`src/rtl/viterbi_ctrl_pkg.sv`:
```
// Shared types and constants for the Viterbi frame sequencer.
// Latency: n/a (declarations only).
// Backpressure: n/a.
package viterbi_ctrl_pkg;

  // Symbol width shared with the BMU input
  localparam int SYM_W = 2;

  // Sequencer states, 3-bit encoding
  typedef enum logic [2:0] {
    ST_IDLE  = 3'd0,
    ST_INIT  = 3'd1,
    ST_RUN   = 3'd2,
    ST_DRAIN = 3'd3,
    ST_TB    = 3'd4,
    ST_DONE  = 3'd5
  } state_t;

endpackage

```
`src/rtl/viterbi_ctrl_timer.sv`:
```
// Loadable up-counter with clear/enable and terminal-count flag (traceback watchdog).
// Latency: o_tc is combinational from the count register; count updates on the clock edge.
// Backpressure: none; clear wins over load, load wins over enable, count saturates at TERM.
module viterbi_ctrl_timer #(
  parameter int          W    = 7,
  parameter int unsigned TERM = 63
) (
  input  logic         clk_i,
  input  logic         rst_ni,
  input  logic         i_clr,
  input  logic         i_en,
  input  logic         i_load,
  input  logic [W-1:0] i_load_val,
  output logic         o_tc
);

  logic [W-1:0] r_cnt;

  // Count register: clear, load, or advance while enabled, holding at the terminal value
  always_ff @(posedge clk_i or negedge rst_ni) begin
    if (!rst_ni) begin
      r_cnt <= '0;
    end else if (i_clr) begin
      r_cnt <= '0;
    end else if (i_load) begin
      r_cnt <= i_load_val;
    end else if (i_en && (r_cnt != W'(TERM))) begin
      r_cnt <= r_cnt + W'(1);
    end
  end

  assign o_tc = (r_cnt == W'(TERM));

endmodule

```
`src/rtl/viterbi_ctrl.sv`:
```
// Frame sequencer: feeds PISO symbols to the BMU, strobes ACS per symbol, launches and supervises traceback.
// Latency: bmu_data_o/acs_en_o one cycle after each accept; done_o one cycle after tb_done_i.
// Backpressure: sym_ready_o high only in RUN and not during abort; symbols outside RUN are left unconsumed.
module viterbi_ctrl
  import viterbi_ctrl_pkg::*;
#(
  parameter int FRAME_LEN  = 8,
  parameter int CNT_W      = 8,
  parameter int TB_TIMEOUT = 64
) (
  input  logic             clk_i,
  input  logic             rst_ni,
  input  logic             start_i,
  input  logic             abort_i,
  input  logic             sym_valid_i,
  input  logic [SYM_W-1:0] sym_data_i,
  output logic             sym_ready_o,
  output logic [SYM_W-1:0] bmu_data_o,
  output logic             acs_en_o,
  output logic             pm_init_o,
  output logic [CNT_W-1:0] step_cnt_o,
  output logic             tb_start_o,
  input  logic             tb_done_i,
  output logic             busy_o,
  output logic             done_o,
  output logic             err_o
);

  localparam int WD_W = $clog2(TB_TIMEOUT + 1);

  state_t           r_state;
  logic [SYM_W-1:0] r_bmu_data;
  logic [CNT_W-1:0] r_step;
  logic             r_acs_en;
  logic             r_pm_init;
  logic             r_tb_start;
  logic             r_done;
  logic             r_err;

  logic             w_run;
  logic             w_accept;
  logic             w_last;
  logic             w_tb_done;
  logic             w_wd_tc;

  assign w_run    = (r_state == ST_RUN);
  assign w_accept = w_run && sym_valid_i && !abort_i;
  assign w_last   = (r_step == CNT_W'(FRAME_LEN - 1));
  // tb_done_i is not honoured in the launch cycle (r_tb_start marks it)
  assign w_tb_done = (r_state == ST_TB) && !r_tb_start && tb_done_i;

  // Watchdog: cleared while draining, counts every cycle spent in TB
  viterbi_ctrl_timer #(
    .W    (WD_W),
    .TERM (TB_TIMEOUT - 1)
  ) u_wd (
    .clk_i      (clk_i),
    .rst_ni     (rst_ni),
    .i_clr      (r_state == ST_DRAIN),
    .i_en       (r_state == ST_TB),
    .i_load     (1'b0),
    .i_load_val ('0),
    .o_tc       (w_wd_tc)
  );

  // Sequencer FSM with registered strobes; abort overrides every other event
  always_ff @(posedge clk_i or negedge rst_ni) begin
    if (!rst_ni) begin
      r_state    <= ST_IDLE;
      r_bmu_data <= '0;
      r_step     <= '0;
      r_acs_en   <= 1'b0;
      r_pm_init  <= 1'b0;
      r_tb_start <= 1'b0;
      r_done     <= 1'b0;
      r_err      <= 1'b0;
    end else if (abort_i) begin
      r_state    <= ST_IDLE;
      r_acs_en   <= 1'b0;
      r_pm_init  <= 1'b0;
      r_tb_start <= 1'b0;
      r_done     <= 1'b0;
    end else begin
      case (r_state)
        ST_IDLE: begin
          if (start_i) begin
            r_state   <= ST_INIT;
            r_pm_init <= 1'b1;
            r_err     <= 1'b0;
            r_step    <= '0;
          end
        end
        ST_INIT: begin
          r_pm_init <= 1'b0;
          r_state   <= ST_RUN;
        end
        ST_RUN: begin
          r_acs_en <= w_accept;
          if (w_accept) begin
            r_bmu_data <= sym_data_i;
            if (r_step != CNT_W'(FRAME_LEN)) begin
              r_step <= r_step + CNT_W'(1);
            end
            if (w_last) begin
              r_state <= ST_DRAIN;
            end
          end
        end
        ST_DRAIN: begin
          r_acs_en   <= 1'b0;
          r_tb_start <= 1'b1;
          r_state    <= ST_TB;
        end
        ST_TB: begin
          r_tb_start <= 1'b0;
          if (w_tb_done) begin
            r_done  <= 1'b1;
            r_state <= ST_DONE;
          end else if (w_wd_tc) begin
            r_err   <= 1'b1;
            r_state <= ST_IDLE;
          end
        end
        ST_DONE: begin
          r_done  <= 1'b0;
          r_state <= ST_IDLE;
        end
        default: begin
          r_state <= ST_IDLE;
        end
      endcase
    end
  end

  assign sym_ready_o = w_run && !abort_i;
  assign bmu_data_o  = r_bmu_data;
  assign acs_en_o    = r_acs_en;
  assign pm_init_o   = r_pm_init;
  assign step_cnt_o  = r_step;
  assign tb_start_o  = r_tb_start;
  assign busy_o      = (r_state != ST_IDLE);
  assign done_o      = r_done;
  assign err_o       = r_err;

endmodule

```
`config.mk`:
```
export PLATFORM = asap7
export DESIGN_NAME = viterbi_ctrl
export DESIGN_NICKNAME = d
export VERILOG_FILES = /design/src/rtl/viterbi_ctrl_pkg.sv /design/src/rtl/viterbi_ctrl_timer.sv /design/src/rtl/viterbi_ctrl.sv
export SDC_FILE = /design/constraint.sdc
export NUM_CORES = 1
export LEC_CHECK = 0
export BUFFER_PORTS_ARGS = -buffer_cell BUFx2_ASAP7_75t_R
export CAP_MARGIN = 20
export CORE_ASPECT_RATIO = 2
export CORE_MARGIN = 0.5
export CORE_UTILIZATION = 60
export CORNER = TC
export DETAILED_ROUTE_END_ITERATION = 16
export PLACE_DENSITY_LB_ADDON = 0.05
export SYNTH_ARGS = -nofsm -noshare
export SYNTH_HDL_FRONTEND = slang
export SYNTH_SLANG_ARGS = --single-unit
```
`constraint.sdc`:
```
# times in ps, capacitances in fF
create_clock -name clk_i -period 440 [get_ports clk_i]
set_input_delay 22 -clock clk_i [delete_from_list [all_inputs] [get_ports clk_i]]
set_output_delay 22 -clock clk_i [all_outputs]
set_load 2 [all_outputs]
```
After elaboration in Yosys (flattened, before gate mapping) --
Index checks and enable logic that the tools add are counted.
Storage, ports and cells: bits in registers 25, input port bits 8, output and inout bits 17, word-level logic and storage cells 81
Cells by class: add/subtract/negate cells 2, equality and inequality tests 19, multiplexer cells 27, bitwise operators 1, reduce and logical (&&, ||, !) cells 23
Operators with widths (count):
- $mux W8 | 3
- $mux W3 | 6
- $pmux W8 S2 | 1
- $pmux W3 S5 | 1
- $reduce_bool A3 Y1 | 5
- $mux W7 | 2
- $pmux W1 S2 | 5
- $reduce_and A5 Y1 | 2
- $mux W1 | 9
- $add A8 B1 Y8 const B | 1
- $eq A8 B3 Y1 const B | 1
- $ne A8 B4 Y1 const B | 1
- $add A7 B1 Y7 const B | 1
- $eq A7 B6 Y1 const B | 1
- $ne A7 B6 Y1 const B | 1
- $eq A3 B2 Y1 const B | 2
- $eq A3 B3 Y1 const B | 2
- $logic_and A1 B1 Y1 | 6
- $ne A2 B2 Y1 const B | 3
- $ne A3 B2 Y1 const B | 2
- $ne A3 B3 Y1 const B | 2
- $reduce_bool A2 Y1 | 3
- $ne A2 B1 Y1 const B | 2
- $ne A4 B4 Y1 const B | 1
- other kinds (7) | 9

Depth between registers and ports, before layout --
Gate-level depths: netlist of run 1.
depth after elaboration 6, gate-level depth with buffers 6, depth with buffers taken out 4

Cells and area by module --
From an unflattened synthesis of run 1, not the netlist that was laid out.
Unflattened totals: cells, all modules 176, area, all modules 22.818 um^2
By module, submodules not included:
- viterbi_ctrl | instances 1, cells each 123, area an instance 15.892 um^2
- viterbi_ctrl_timer | instances 1, cells each 53, area an instance 6.926 um^2

Worst setup path after synthesis of run 1 --
Ideal clock, no wire load.
kind flip-flop to flip-flop, from reg r_step[1], in the netlist step_cnt_o[1], to reg r_step[7], in the netlist step_cnt_o[7], arrival 230.8 ps, path slack 181.8 ps, stages on the path, launching flop included 7, period minus slack after synthesis 258.2 ps, cell sequence DFFASRHQNx1 > BUFx6f > OR5x1 > BUFx2 > OR3x1 > OR3x1 > AOI22x1
Between the ends: word-level cells in the longest chain between the ends 4, elaborated cells on any way between the ends 7, those cells by class 1 x add/sub; 2 x eq/ne; 3 x mux; 1 x reduce/logical
RTL lines:
- start, declared | RTL line viterbi_ctrl.sv:33 | logic [CNT_W-1:0] r_step;
- start signal, assigned | RTL line viterbi_ctrl.sv:102 | r_step <= r_step + CNT_W'(1);
- $add A8 B1 Y8 | RTL line viterbi_ctrl.sv:102
- $mux W8 | RTL line viterbi_ctrl.sv:101 | if (r_step != CNT_W'(FRAME_LEN)) begin
- $mux W8 | RTL line viterbi_ctrl.sv:99 | if (w_accept) begin
- $pmux W8 S2 | RTL line viterbi_ctrl.sv:84 | case (r_state)
Parallel ways exist; a longest one is shown, timed or not. The select of a mux whose other input is x is not followed. A chain may end at the register's enable or synchronous reset.

Worst setup path in the final report of run 1 --
from reg r_state[2], to reg r_step[6], in the netlist step_cnt_o[6]
Between the ends: word-level cells in the longest chain between the ends 5, elaborated cells on any way between the ends 10, those cells by class 4 x eq/ne; 1 x mux; 5 x reduce/logical
RTL lines:
- start, declared | RTL line viterbi_ctrl.sv:31 | state_t r_state;
- start signal, assigned | RTL line viterbi_ctrl.sv:69 | r_state <= ST_IDLE;
- start signal, assigned | RTL line viterbi_ctrl.sv:78 | r_state <= ST_IDLE;
- start signal, assigned | RTL line viterbi_ctrl.sv:87 | r_state <= ST_INIT;
- $eq A3 B2 Y1 | RTL line viterbi_ctrl.sv:46, viterbi_ctrl.sv:84
- $logic_and A1 B1 Y1 (2 in series) | RTL line viterbi_ctrl.sv:47 | assign w_accept = w_run && sym_valid_i && !abort_i;
- $ne A2 B1 Y1 (no line)
- $reduce_and A5 Y1 (no line)
Parallel ways exist; a longest one is shown, timed or not.

==> run_results.csv, run 1 <==
group,metric,value,unit
yosys,ys_seq_area_share,42.5,%
yosys,synth_ff_type,"DFFASRHQNx1",
placement,place_area,26.1,um^2
power,vdd_ir_drop_max,1910,uV
critical_path,crit_fanout,15,
yosys,avgSynthCellArea,0.138,um^2
routing,via_count,1671,
power,p_per_area,6920,nW/um^2
cells_and_area,antenna_cells,0,
critical_path,worstSetupPathType,"register to register",
cells_and_area,synthToLayoutAreaGrowth,20.0,%
yosys,synth_compound_area_share,20.4,%
yosys,syn-cell-area,22.3,um^2
floorplan,rows,31,
routing,m2_length,126,um
critical_path,crit_family,"simple AND/OR/NAND/NOR gates",
floorplan,initial_core_util,62.4,%
floorplan,coreArea,35.7,um^2
sta,setup_violations,0,
cells_and_area,nets,218,
placement,port_buffers,24,
routing,remaining_drc_errors,0,
routing,drt_pre_antenna_iters,2,
yosys,yosys_warnings,1,
yosys,synth_fa_ha_area_share,0,%
sta,timing.hold.ws,4.06,ps
global_routing,grt_max_degree,26,
power,p_int,0.000107,W
routing,avgViaCountPerCell,6.17,
cts,hold_buffers,5,
floorplan,fp.dieArea,51.0,um^2
routing,drt_iter0_drc,46,
routing,wirelength,413,um
placement,dp_hpwl,327,um
floorplan,die_h,9.62,um
critical_path,startpoint_type,"register",
cts,cts_tree,"built",
cts,ctsRootBufferMaster,"BUFx2",
sta,worst_pin_slew,122,ps
yosys,yosys.area_share.simple,26.8,%
yosys,async_flop_share,100,%
flow_run,drv_cap,0,
critical_path,path_buf_inv,0,
yosys,ys_types,32,
power,total_power,0.000185,W
routing,wl_m3,246,um
cts,cts.clk_slew.worst_paths,39,ps
critical_path,crit_slowest_cell,"DFFASRHQNx1",
yosys,ys_ff_latch,25,
power,combPwrFrac,39.1,%
sta,period_share,79.8,%
floorplan,die-width,5.31,um
cells_and_area,final_core_util,74.8,%
critical_path,crit_chain,"NAND2x1, OR4x1, OAI21x1, AO32x1",
yosys,synth_comb_area_leader,"simple AND/OR/NAND/NOR gates",
critical_path,cp.required,473,ps
sta,relSlewSlack,61.9,%
power,p_leak,17.7,nW
cts,cts-htree-levels,1,
cells_and_area,design_area,26.7,um^2
routing,drt-wirelength-per-cell,1.52,um
worst_hold_path,hold_class,"input pin to register",
sta,fmaxAchievable,2.85,GHz
sta,finalHoldViolations,0,
sta,min_period,351,ps
yosys,synth_xor_area_share,0.720,%
cts,cts_setup_buffers,0,
cells_and_area,layout-drive-gt1-share,28.7,%
cts,cts_sinks,25,
sta,fin_skew,4.40,ps
critical_path,cp_slowest_stage_delay,101,ps
placement,gp_congestion,0.537,
power,power_frac_clock,15.2,%
global_routing,grt-ovfl-total,0,
critical_path,critPathCaptureType,"register",
power,switching_share,42.3,%
global_routing,grt_pass1_wl,674,um
global_routing,grt_pass1_vias,1550,
routing,wl_m4,22,um
sta,rsz0062_at_grt,"false",
cts,ctsResizeCount,0,
power,seqPwrFrac,45.7,%
outcome,status,"finished, final reports clean",
cells_and_area,n_fill_cell,191,
yosys,syn_inst,161,
cts,clock_latency,50,ps
sta,finalSetupTns,0,ps
routing,ant_nets,0,
cts,clockBufferDepth,2,
floorplan,io_pins,25,
cts,cts_buffers,3,
critical_path,arrival,384,ps
global_routing,global_route.usage.total,10.6,%
sta,slew_viol_final,0,
power,switchingPower,0.0000783,W
through the flow:
| step | setup WS (ps) | cells |
|---|---|---|
| 5_1_grt | 78.6 | 271 |
| 3_5_place_dp | 96.8 | 262 |
| 4_1_cts | 90.9 | 271 |
| 6_report | 88.7 | 271 |
| 3_3_place_gp | 103 | 262 |
| 2_1_floorplan | 182 | 185 |
layout make-up:
class	instances	area, um^2	share of cell area (%)
clock buffers	4	0.292	1.09
flip-flops and latches	25	9.48	35.5
repair buffers	29	2.11	7.91
tie cells	25	1.09	4.09
inverters	29	1.27	4.75
well taps	62	1.81	6.76
multi-input cells	97	10.7	39.9
tightest hold or removal path, stage by stage:
cell and delay, ps:
BUFx2 13, BUFx2 25, NOR2x1 15
power by group through the flow:
stage	combinational, W	clock (W)	sequential, W
finish	0.0000724	0.0000281	0.0000846
global route	0.0000754	0.0000300	0.0000859
CTS	0.0000723	0.0000287	0.0000843
detailed placement	0.0000712	0	0.0000862
global placement	0.0000702	0	0.0000854
floorplan	0.0000657	0	0.0000771
state kept, by name, indices dropped and copies added (netlist names):
name        cells
u_wd.r_cnt      7
tb_start_o      1
step_cnt_o      8
pm_init_o       1
done_o          1
err_o           1
acs_en_o        1
r_state         3
bmu_data_o      2
path summary, 6_finish.rpt:
check | start | endpoint | slack (ps) | cells after the start
max | r_state[2] | step_cnt_o[6] | 89 | 4
min | abort_i | tb_start_o | 4 | 3
max reg2reg | r_state[2] | step_cnt_o[6] | 89 | 4
min reg2reg | step_cnt_o[7] | step_cnt_o[7] | 65 | 1
max in group asynchronous | rst_ni | acs_en_o | 396 | 3
min in group asynchronous | rst_ni | step_cnt_o[0] | 11 | 3
cells by family after synthesis:
logic type	count (synthesis)
and+or+nand+nor	60
buffers and inverters	38
AOI/OAI and AO/OA	36
DFF	25
xor gates and xnor gates	1
other	1
synthesized netlist by cell type, types with 3 or more instances:
master	count	area share [%]
OR3x1	14	5.5
BUFx2	6	2.0
OR4x1	6	2.7
INVx1	29	5.7
OAI21x1	5	2.6
OR2x2	4	1.6
DFFASRHQNx1	25	43
AOI211x1	3	2.4
OR5x1	3	1.6
OA21x2	9	4.1
OA211x2	6	3.1
NOR2x1	4	1.6
AOI21x1	4	2.1
AND3x1	10	3.9
AO21x1	3	1.2
NAND2x1	8	3.1
metal layers:
| layer | global-route usage (%) | up-vias | part of all wire, % |
|---|---|---|---|
| M6 | 0 | 0 | 0 |
| M1 | - | 630 | - |
| M7 | 0 | - | 0 |
| M3 | 25.5 | 94 | 60 |
| M4 | 1.45 | 21 | 5.3 |
| M5 | 4.38 | 0 | 4.4 |
| M2 | 19.7 | 926 | 31 |
placed cells by master (no fill, tap or decap), drive strengths merged, types with 2 or more instances in the layout:
master | Yosys | final
NOR2 | 4 | 4
OA211 | 6 | 6
AND3 | 10 | 10
BUF | 9 | 33
NAND2 | 8 | 8
AO211 | 2 | 2
AO21 | 3 | 3
AND5 | 3 | 3
INV | 29 | 29
DFFASRHQN | 25 | 25
TIEHI | 1 | 25
AND2 | 2 | 2
AOI22 | 2 | 2
OR4 | 7 | 7
NAND3 | 2 | 2
OR2 | 4 | 4
OR5 | 3 | 3
AOI211 | 3 | 3
AND4 | 2 | 2
OR3 | 14 | 14
OA21 | 9 | 9
OAI21 | 5 | 5
AOI21 | 4 | 4
Power figures use the tool's default switching activity.
==> run 2, diff against run 1 <==
--- a/config.mk
+++ b/config.mk
@@ -9,7 +9,7 @@
 export CAP_MARGIN = 20
 export CORE_ASPECT_RATIO = 2
 export CORE_MARGIN = 0.5
-export CORE_UTILIZATION = 60
+export CORE_UTILIZATION = 52
 export CORNER = TC
 export DETAILED_ROUTE_END_ITERATION = 16
 export PLACE_DENSITY_LB_ADDON = 0.05
==> constraint.sdc (replaced) <==
# times in ps, capacitances in fF
create_clock -name clk_i -period 290 [get_ports clk_i]
set_input_delay 14.5 -clock clk_i [delete_from_list [all_inputs] [get_ports clk_i]]
set_output_delay 14.5 -clock clk_i [all_outputs]
set_load 2 [all_outputs]
==> run 2 against run 1 <==
Critical path depth stayed put. Utilization is 7.2 points lower. Critical path type unchanged. Via count is 0.30% higher. Clock power is 57% higher. Clock skew is 0.96 ps higher. Worst hold slack worse by 5.6 ps. Sequential power is 35% higher. Non-clock buffer count is 15 higher. The run now ends with negative hold slack unresolved.
==> run_results.csv, run 2 (synthesis results as in run 1) <==
group,metric,value,unit
routing,wl_m3,203,um
routing,drt-wirelength-per-cell,1.34,um
sta,fmaxAchievable,3.85,GHz
cts,cts_buffers,3,
global_routing,grt_max_degree,26,
outcome,status,"finished, violations left",
floorplan,initial_core_util,53.5,%
power,p_per_area,10400,nW/um^2
sta,setup_violations,0,
cts,ctsRootBufferMaster,"BUFx2",
sta,timing.hold.ws,-1.54,ps
critical_path,arrival,297,ps
power,combPwrFrac,46.1,%
global_routing,grt_use_m3,18.5,%
cts,cts_sinks,25,
sta,slew_viol_final,0,
cells_and_area,synthToLayoutAreaGrowth,26.4,%
critical_path,crit_chain,"NAND2x1, OR4x1, OAI21x1, AO32x1",
routing,via_count,1676,
global_routing,grt_pass1_vias,1609,
worst_hold_path,hold_class,"input pin to async pin",
routing,drt_pre_antenna_iters,2,
critical_path,critPathCaptureType,"register",
global_routing,grtUsagem4,0.952,%
power,vdd_ir_drop_max,3080,uV
power,p_leak,19.8,nW
cells_and_area,fin_cells,292,
routing,ant_nets,0,
cts,cts_tree,"built",
floorplan,die-width,5.63,um
cts,clock_latency,50,ps
global_routing,grt.busiest_layer,"M2",
sta,fin_skew,5.36,ps
sta,relSlewSlack,62.7,%
cts,cts.clk_slew.worst_paths,42,ps
global_routing,grt_pass1_wl,665,um
placement,port_buffers,24,
cells_and_area,layout-drive-gt1-share,33.5,%
cts,cts-htree-levels,1,
critical_path,crit_fanout,9,
flow_run,drv_cap,0,
global_routing,grt_use_m2,23.0,%
global_routing,grt-ovfl-total,0,
routing,avgViaCountPerCell,5.74,
cts,cts_setup_buffers,0,
power,power_frac_clock,15.0,%
sta,rsz0062_at_grt,"false",
routing,m2_length,152,um
floorplan,coreArea,41.6,um^2
cells_and_area,layout_common_cells,"BUFx2 (37), INVx1 (29), DFFASRHQNx1 (25), TIEHIx1 (25), OR3x1 (14)",
cells_and_area,final_common_cell,"BUFx2",
placement,dp_hpwl,288,um
floorplan,die_h,10.3,um
power,total_power,0.000293,W
cts,clockBufferDepth,2,
routing,drt_iter0_drc,30,
critical_path,cp_slowest_stage_delay,70,ps
routing,remaining_drc_errors,0,
cells_and_area,largest_reg_flops,8,
sta,finalSetupTns,0,ps
sta,min_period,260,ps
cells_and_area,antenna_cells,0,
power,switchingPower,0.000121,W
outcome,violations,"negative hold slack",
cells_and_area,nets,233,
floorplan,rows,34,
power,p_int,0.000172,W
placement,gp_congestion,0.509,
power,switching_share,41.3,%
critical_path,startpoint_type,"register",
critical_path,crit_slowest_cell,"DFFASRHQNx1",
critical_path,cp.required,328,ps
floorplan,fp.dieArea,57.7,um^2
sta,finalHoldViolations,1,
placement,dpl.cell_count,279,
cells_and_area,n_fill_cell,238,
routing,wl_m4,24,um
sta,period_share,89.5,%
floorplan,io_pins,25,
critical_path,worstSetupPathType,"register to register",
global_routing,global_route.usage.total,9.32,%
power,seqPwrFrac,38.9,%
routing,wirelength,391,um
sta,worst_pin_slew,119,ps
[run 2: cell count changes in the layout (fill, tap and decap cells not counted)]
cell   before  now
BUFx3       0   11
BUFx2      33   37
[run 2: critical path, delay by kind of cell (launching register included)]
kind / cells / cell delay, ps
simple gates: 2 / 83
flops: 1 / 70
compound gates: 2 / 92
[run 2: layout make-up]
type                    instances  area [um^2]  area share [%]
inverters                      29         1.27            4.51
clock buffers                   4        0.292            1.04
flip-flops and latches         25         9.48            33.7
multi-input cells              97         10.7            37.9
repair buffers                 44         3.37            12.0
well taps                      68         1.98            7.04
tie cells                      25         1.09            3.88
[run 2: final timing paths]
path | to | cells past startpoint | from | slack, ps
max | step_cnt_o[6] | 4 | r_state[2] | 30
min | bmu_data_o[1] | 3 | rst_ni | -2
max reg2reg | step_cnt_o[6] | 4 | r_state[2] | 30
min reg2reg | u_wd.r_cnt[3] | 1 | u_wd.r_cnt[3] | 65
max in group asynchronous | r_state[1] | 3 | rst_ni | 253
min in group clk_i | pm_init_o | 3 | start_i | 7
[run 2: power by group through the flow]
stage                     combinational (W)  clock (W)  sequential (W)
after floorplan                   0.0000996          0        0.000117
final                              0.000135  0.0000441        0.000114
after CTS                          0.000136  0.0000447        0.000114
after detailed placement           0.000133          0        0.000117
after global placement             0.000133          0        0.000117
after global routing               0.000142  0.0000470        0.000115
[run 2: layer usage]
layer | vias up | part of all wire [%]
M1 | 660 | -
M2 | 919 | 39
M3 | 86 | 52
M4 | 11 | 6.1
M5 | 0 | 2.6
M6 | 0 | 0
M7 | - | 0
[run 2: metrics by stage]
stage | util, % | hold slack (ps) | setup WS [ps] | area, um^2
detailed placement | 65.3 | 36.0 | 31.8 | 27.2
global route | 67.6 | 1.16 | 20.1 | 28.2
floorplan | - | -6.66 | 31.8 | 23.3
CTS | 67.6 | 5.19 | 31.6 | 28.2
global placement | 65.3 | 35.9 | 37.9 | 27.2
finish | 67.6 | -1.54 | 30.4 | 28.2
[run 2: what timing repair did]
action                                 CTS  global route
hold buffers                             9             0
endpoints found under the hold margin   29             0
gates resized for setup                  0             0
==> run 3, diff against run 2 <==
--- a/config.mk
+++ b/config.mk
@@ -7,12 +7,15 @@
 export LEC_CHECK = 0
 export BUFFER_PORTS_ARGS = -buffer_cell BUFx2_ASAP7_75t_R
 export CAP_MARGIN = 20
-export CORE_ASPECT_RATIO = 2
+export CELL_PAD_IN_SITES_DETAIL_PLACEMENT = 1
+export CELL_PAD_IN_SITES_GLOBAL_PLACEMENT = 2
+export CORE_ASPECT_RATIO = 1.2
 export CORE_MARGIN = 0.5
-export CORE_UTILIZATION = 52
+export CORE_UTILIZATION = 34
 export CORNER = TC
 export DETAILED_ROUTE_END_ITERATION = 16
 export PLACE_DENSITY_LB_ADDON = 0.05
 export SYNTH_ARGS = -nofsm -noshare
 export SYNTH_HDL_FRONTEND = slang
 export SYNTH_SLANG_ARGS = --single-unit
+export TNS_END_PERCENT = 50
==> run 3 against run 2 <==
The flow now finishes without violations. Highest routed layer unchanged. Largest power group unchanged. Power is 1.1% higher. Sequential share of layout area is 0.14 points higher. Critical path depth stayed put. Clock power is 2% higher. Utilization is 23 points lower. Die area is 43% higher.
==> run_results.csv, run 3 (synthesis results as in run 1) <==
group,metric,value,unit
power,combPwrFrac,46.1,%
floorplan,fp.dieArea,82.8,um^2
cts,cts_buffers,3,
global_routing,grt_pass1_wl,827,um
cts,cts.clk_slew.worst_paths,41,ps
cts,ctsResizeCount,0,
cells_and_area,layout-drive-gt1-share,33.5,%
placement,dpl.cell_count,275,
routing,via_count,1704,
worst_hold_path,hold_class,"input pin to async pin",
floorplan,rows,32,
critical_path,worstSetupPathType,"register to register",
sta,slew_viol_final,0,
power,switchingPower,0.000124,W
critical_path,rr_worst_depth,4,
critical_path,ff2ff_setup_slack,31,ps
cts,cts_sinks,25,
sta,fmaxAchievable,3.87,GHz
global_routing,grt_pass1_vias,1784,
global_routing,grt_max_degree,26,
floorplan,die_h,9.87,um
floorplan,initial_core_util,35.1,%
sta,setup_violations,0,
cells_and_area,final_core_util,44.2,%
cells_and_area,layout_common_cells,"BUFx2 (37), INVx1 (29), DFFASRHQNx1 (25), TIEHIx1 (25), OR3x1 (14)",
routing,drt-wirelength-per-cell,1.70,um
global_routing,global_route.usage.total,7.89,%
floorplan,io_pins,25,
cells_and_area,n_fill_cell,427,
routing,avgViaCountPerCell,5.92,
sta,worst_pin_slew,119,ps
power,p_int,0.000172,W
power,vdd_ir_drop_max,2150,uV
critical_path,crit_slowest_cell,"DFFASRHQNx1",
sta,period_share,89.2,%
cells_and_area,synthToLayoutAreaGrowth,25.9,%
placement,dp_hpwl,375,um
cells_and_area,nets,233,
power,p_per_area,10600,nW/um^2
cts,cts_setup_buffers,0,
critical_path,startpoint_type,"register",
critical_path,critPathCaptureType,"register",
power,p_leak,19.8,nW
power,power_frac_clock,15.2,%
power,seqPwrFrac,38.8,%
routing,remaining_drc_errors,0,
power,switching_share,41.9,%
routing,wirelength,490,um
floorplan,coreArea,63.5,um^2
cells_and_area,design_area,28.0,um^2
sta,relSlewSlack,62.9,%
critical_path,cp.required,324,ps
placement,port_buffers,24,
critical_path,arrival,293,ps
floorplan,die-width,8.39,um
critical_path,r2r-start,"r_state[0]",
cts,clock_latency,51,ps
outcome,status,"finished, final reports clean",
cts,cts-htree-levels,1,
routing,drt_iter0_drc,21,
critical_path,crit_chain,"NAND2x1, OR4x1, OAI21x1, AO32x1",
sta,min_period,259,ps
critical_path,cp_slowest_stage_delay,70,ps
cts,hold_buffers,9,
routing,drt_pre_antenna_iters,2,
cells_and_area,final_common_cell,"BUFx2",
placement,gp_congestion,0.578,
cts,cts_tree,"built",
sta,timing.hold.ws,5.57,ps
critical_path,crit_fanout,9,
cts,ctsRootBufferMaster,"BUFx2",
flow_run,drv_cap,0,
cells_and_area,fin_cells,288,
cells_and_area,largest_reg_flops,8,
global_routing,grt-ovfl-total,0,
sta,finalSetupTns,0,ps
sta,rsz0062_at_grt,"false",
routing,ant_nets,0,
cts,clockBufferDepth,2,
sta,finalHoldViolations,0,
critical_path,r2r_end,"step_cnt_o[6]",
sta,fin_skew,4.95,ps
cells_and_area,antenna_cells,0,
placement,place_area,27.1,um^2
-- run 3: cell counts in the layout (fill, tap and decap cells not counted) --
No cell type changed its count.
-- run 3: power groups by stage --
stage	clock (W)	combinational, W	sequential, W
floorplan	0	0.0000996	0.000117
global route	0.0000496	0.000144	0.000116
detailed placement	0	0.000135	0.000118
CTS	0.0000471	0.000137	0.000115
global placement	0	0.000134	0.000117
finish	0.0000449	0.000137	0.000115
-- run 3: stage by stage --
stage	total power (W)	setup WS (ps)
after floorplan	0.000217	31.8
after global placement	0.000251	38.5
after detailed placement	0.000252	33.9
after CTS	0.000299	30.0
after global routing	0.000310	20.4
final	0.000297	31.3
-- run 3: metal layers --
metal	track usage (%)	routed length, um
M7	0	0
M6	0	0
M5	2.25	12
M4	1.18	18
M3	17.5	279
M2	17.1	179
-- run 3: how the worst max path moves through the flow --
stage                   from       endpoint  slack, ps  cells past startpoint
2_1_floorplan  step_cnt_o[1]  step_cnt_o[7]         32                      6
6_report          r_state[0]  step_cnt_o[6]         31                      4
3_5_place_dp      r_state[0]  step_cnt_o[6]         34                      4
4_1_cts           r_state[0]  step_cnt_o[6]         30                      4
3_3_place_gp   u_wd.r_cnt[1]  u_wd.r_cnt[2]         38                      4
5_1_grt           r_state[0]  step_cnt_o[6]         20                      4
-- run 3: final cells by class --
cell class	count	area (um^2)	area share, %
tie	25	1.09	3.90
timing repair buffer	44	3.37	12.0
sequential	25	9.48	33.8
clock buffer	4	0.292	1.04
tap	64	1.87	6.66
inverter	29	1.27	4.52
multi-input combinational	97	10.7	38.1
-- run 3: critical path: cells and delay by family (launching register included) --
| family | cells | cell delay [ps] |
|---|---|---|
| compound gates | 2 | 91 |
| flops | 1 | 70 |
| simple gates | 2 | 81 |
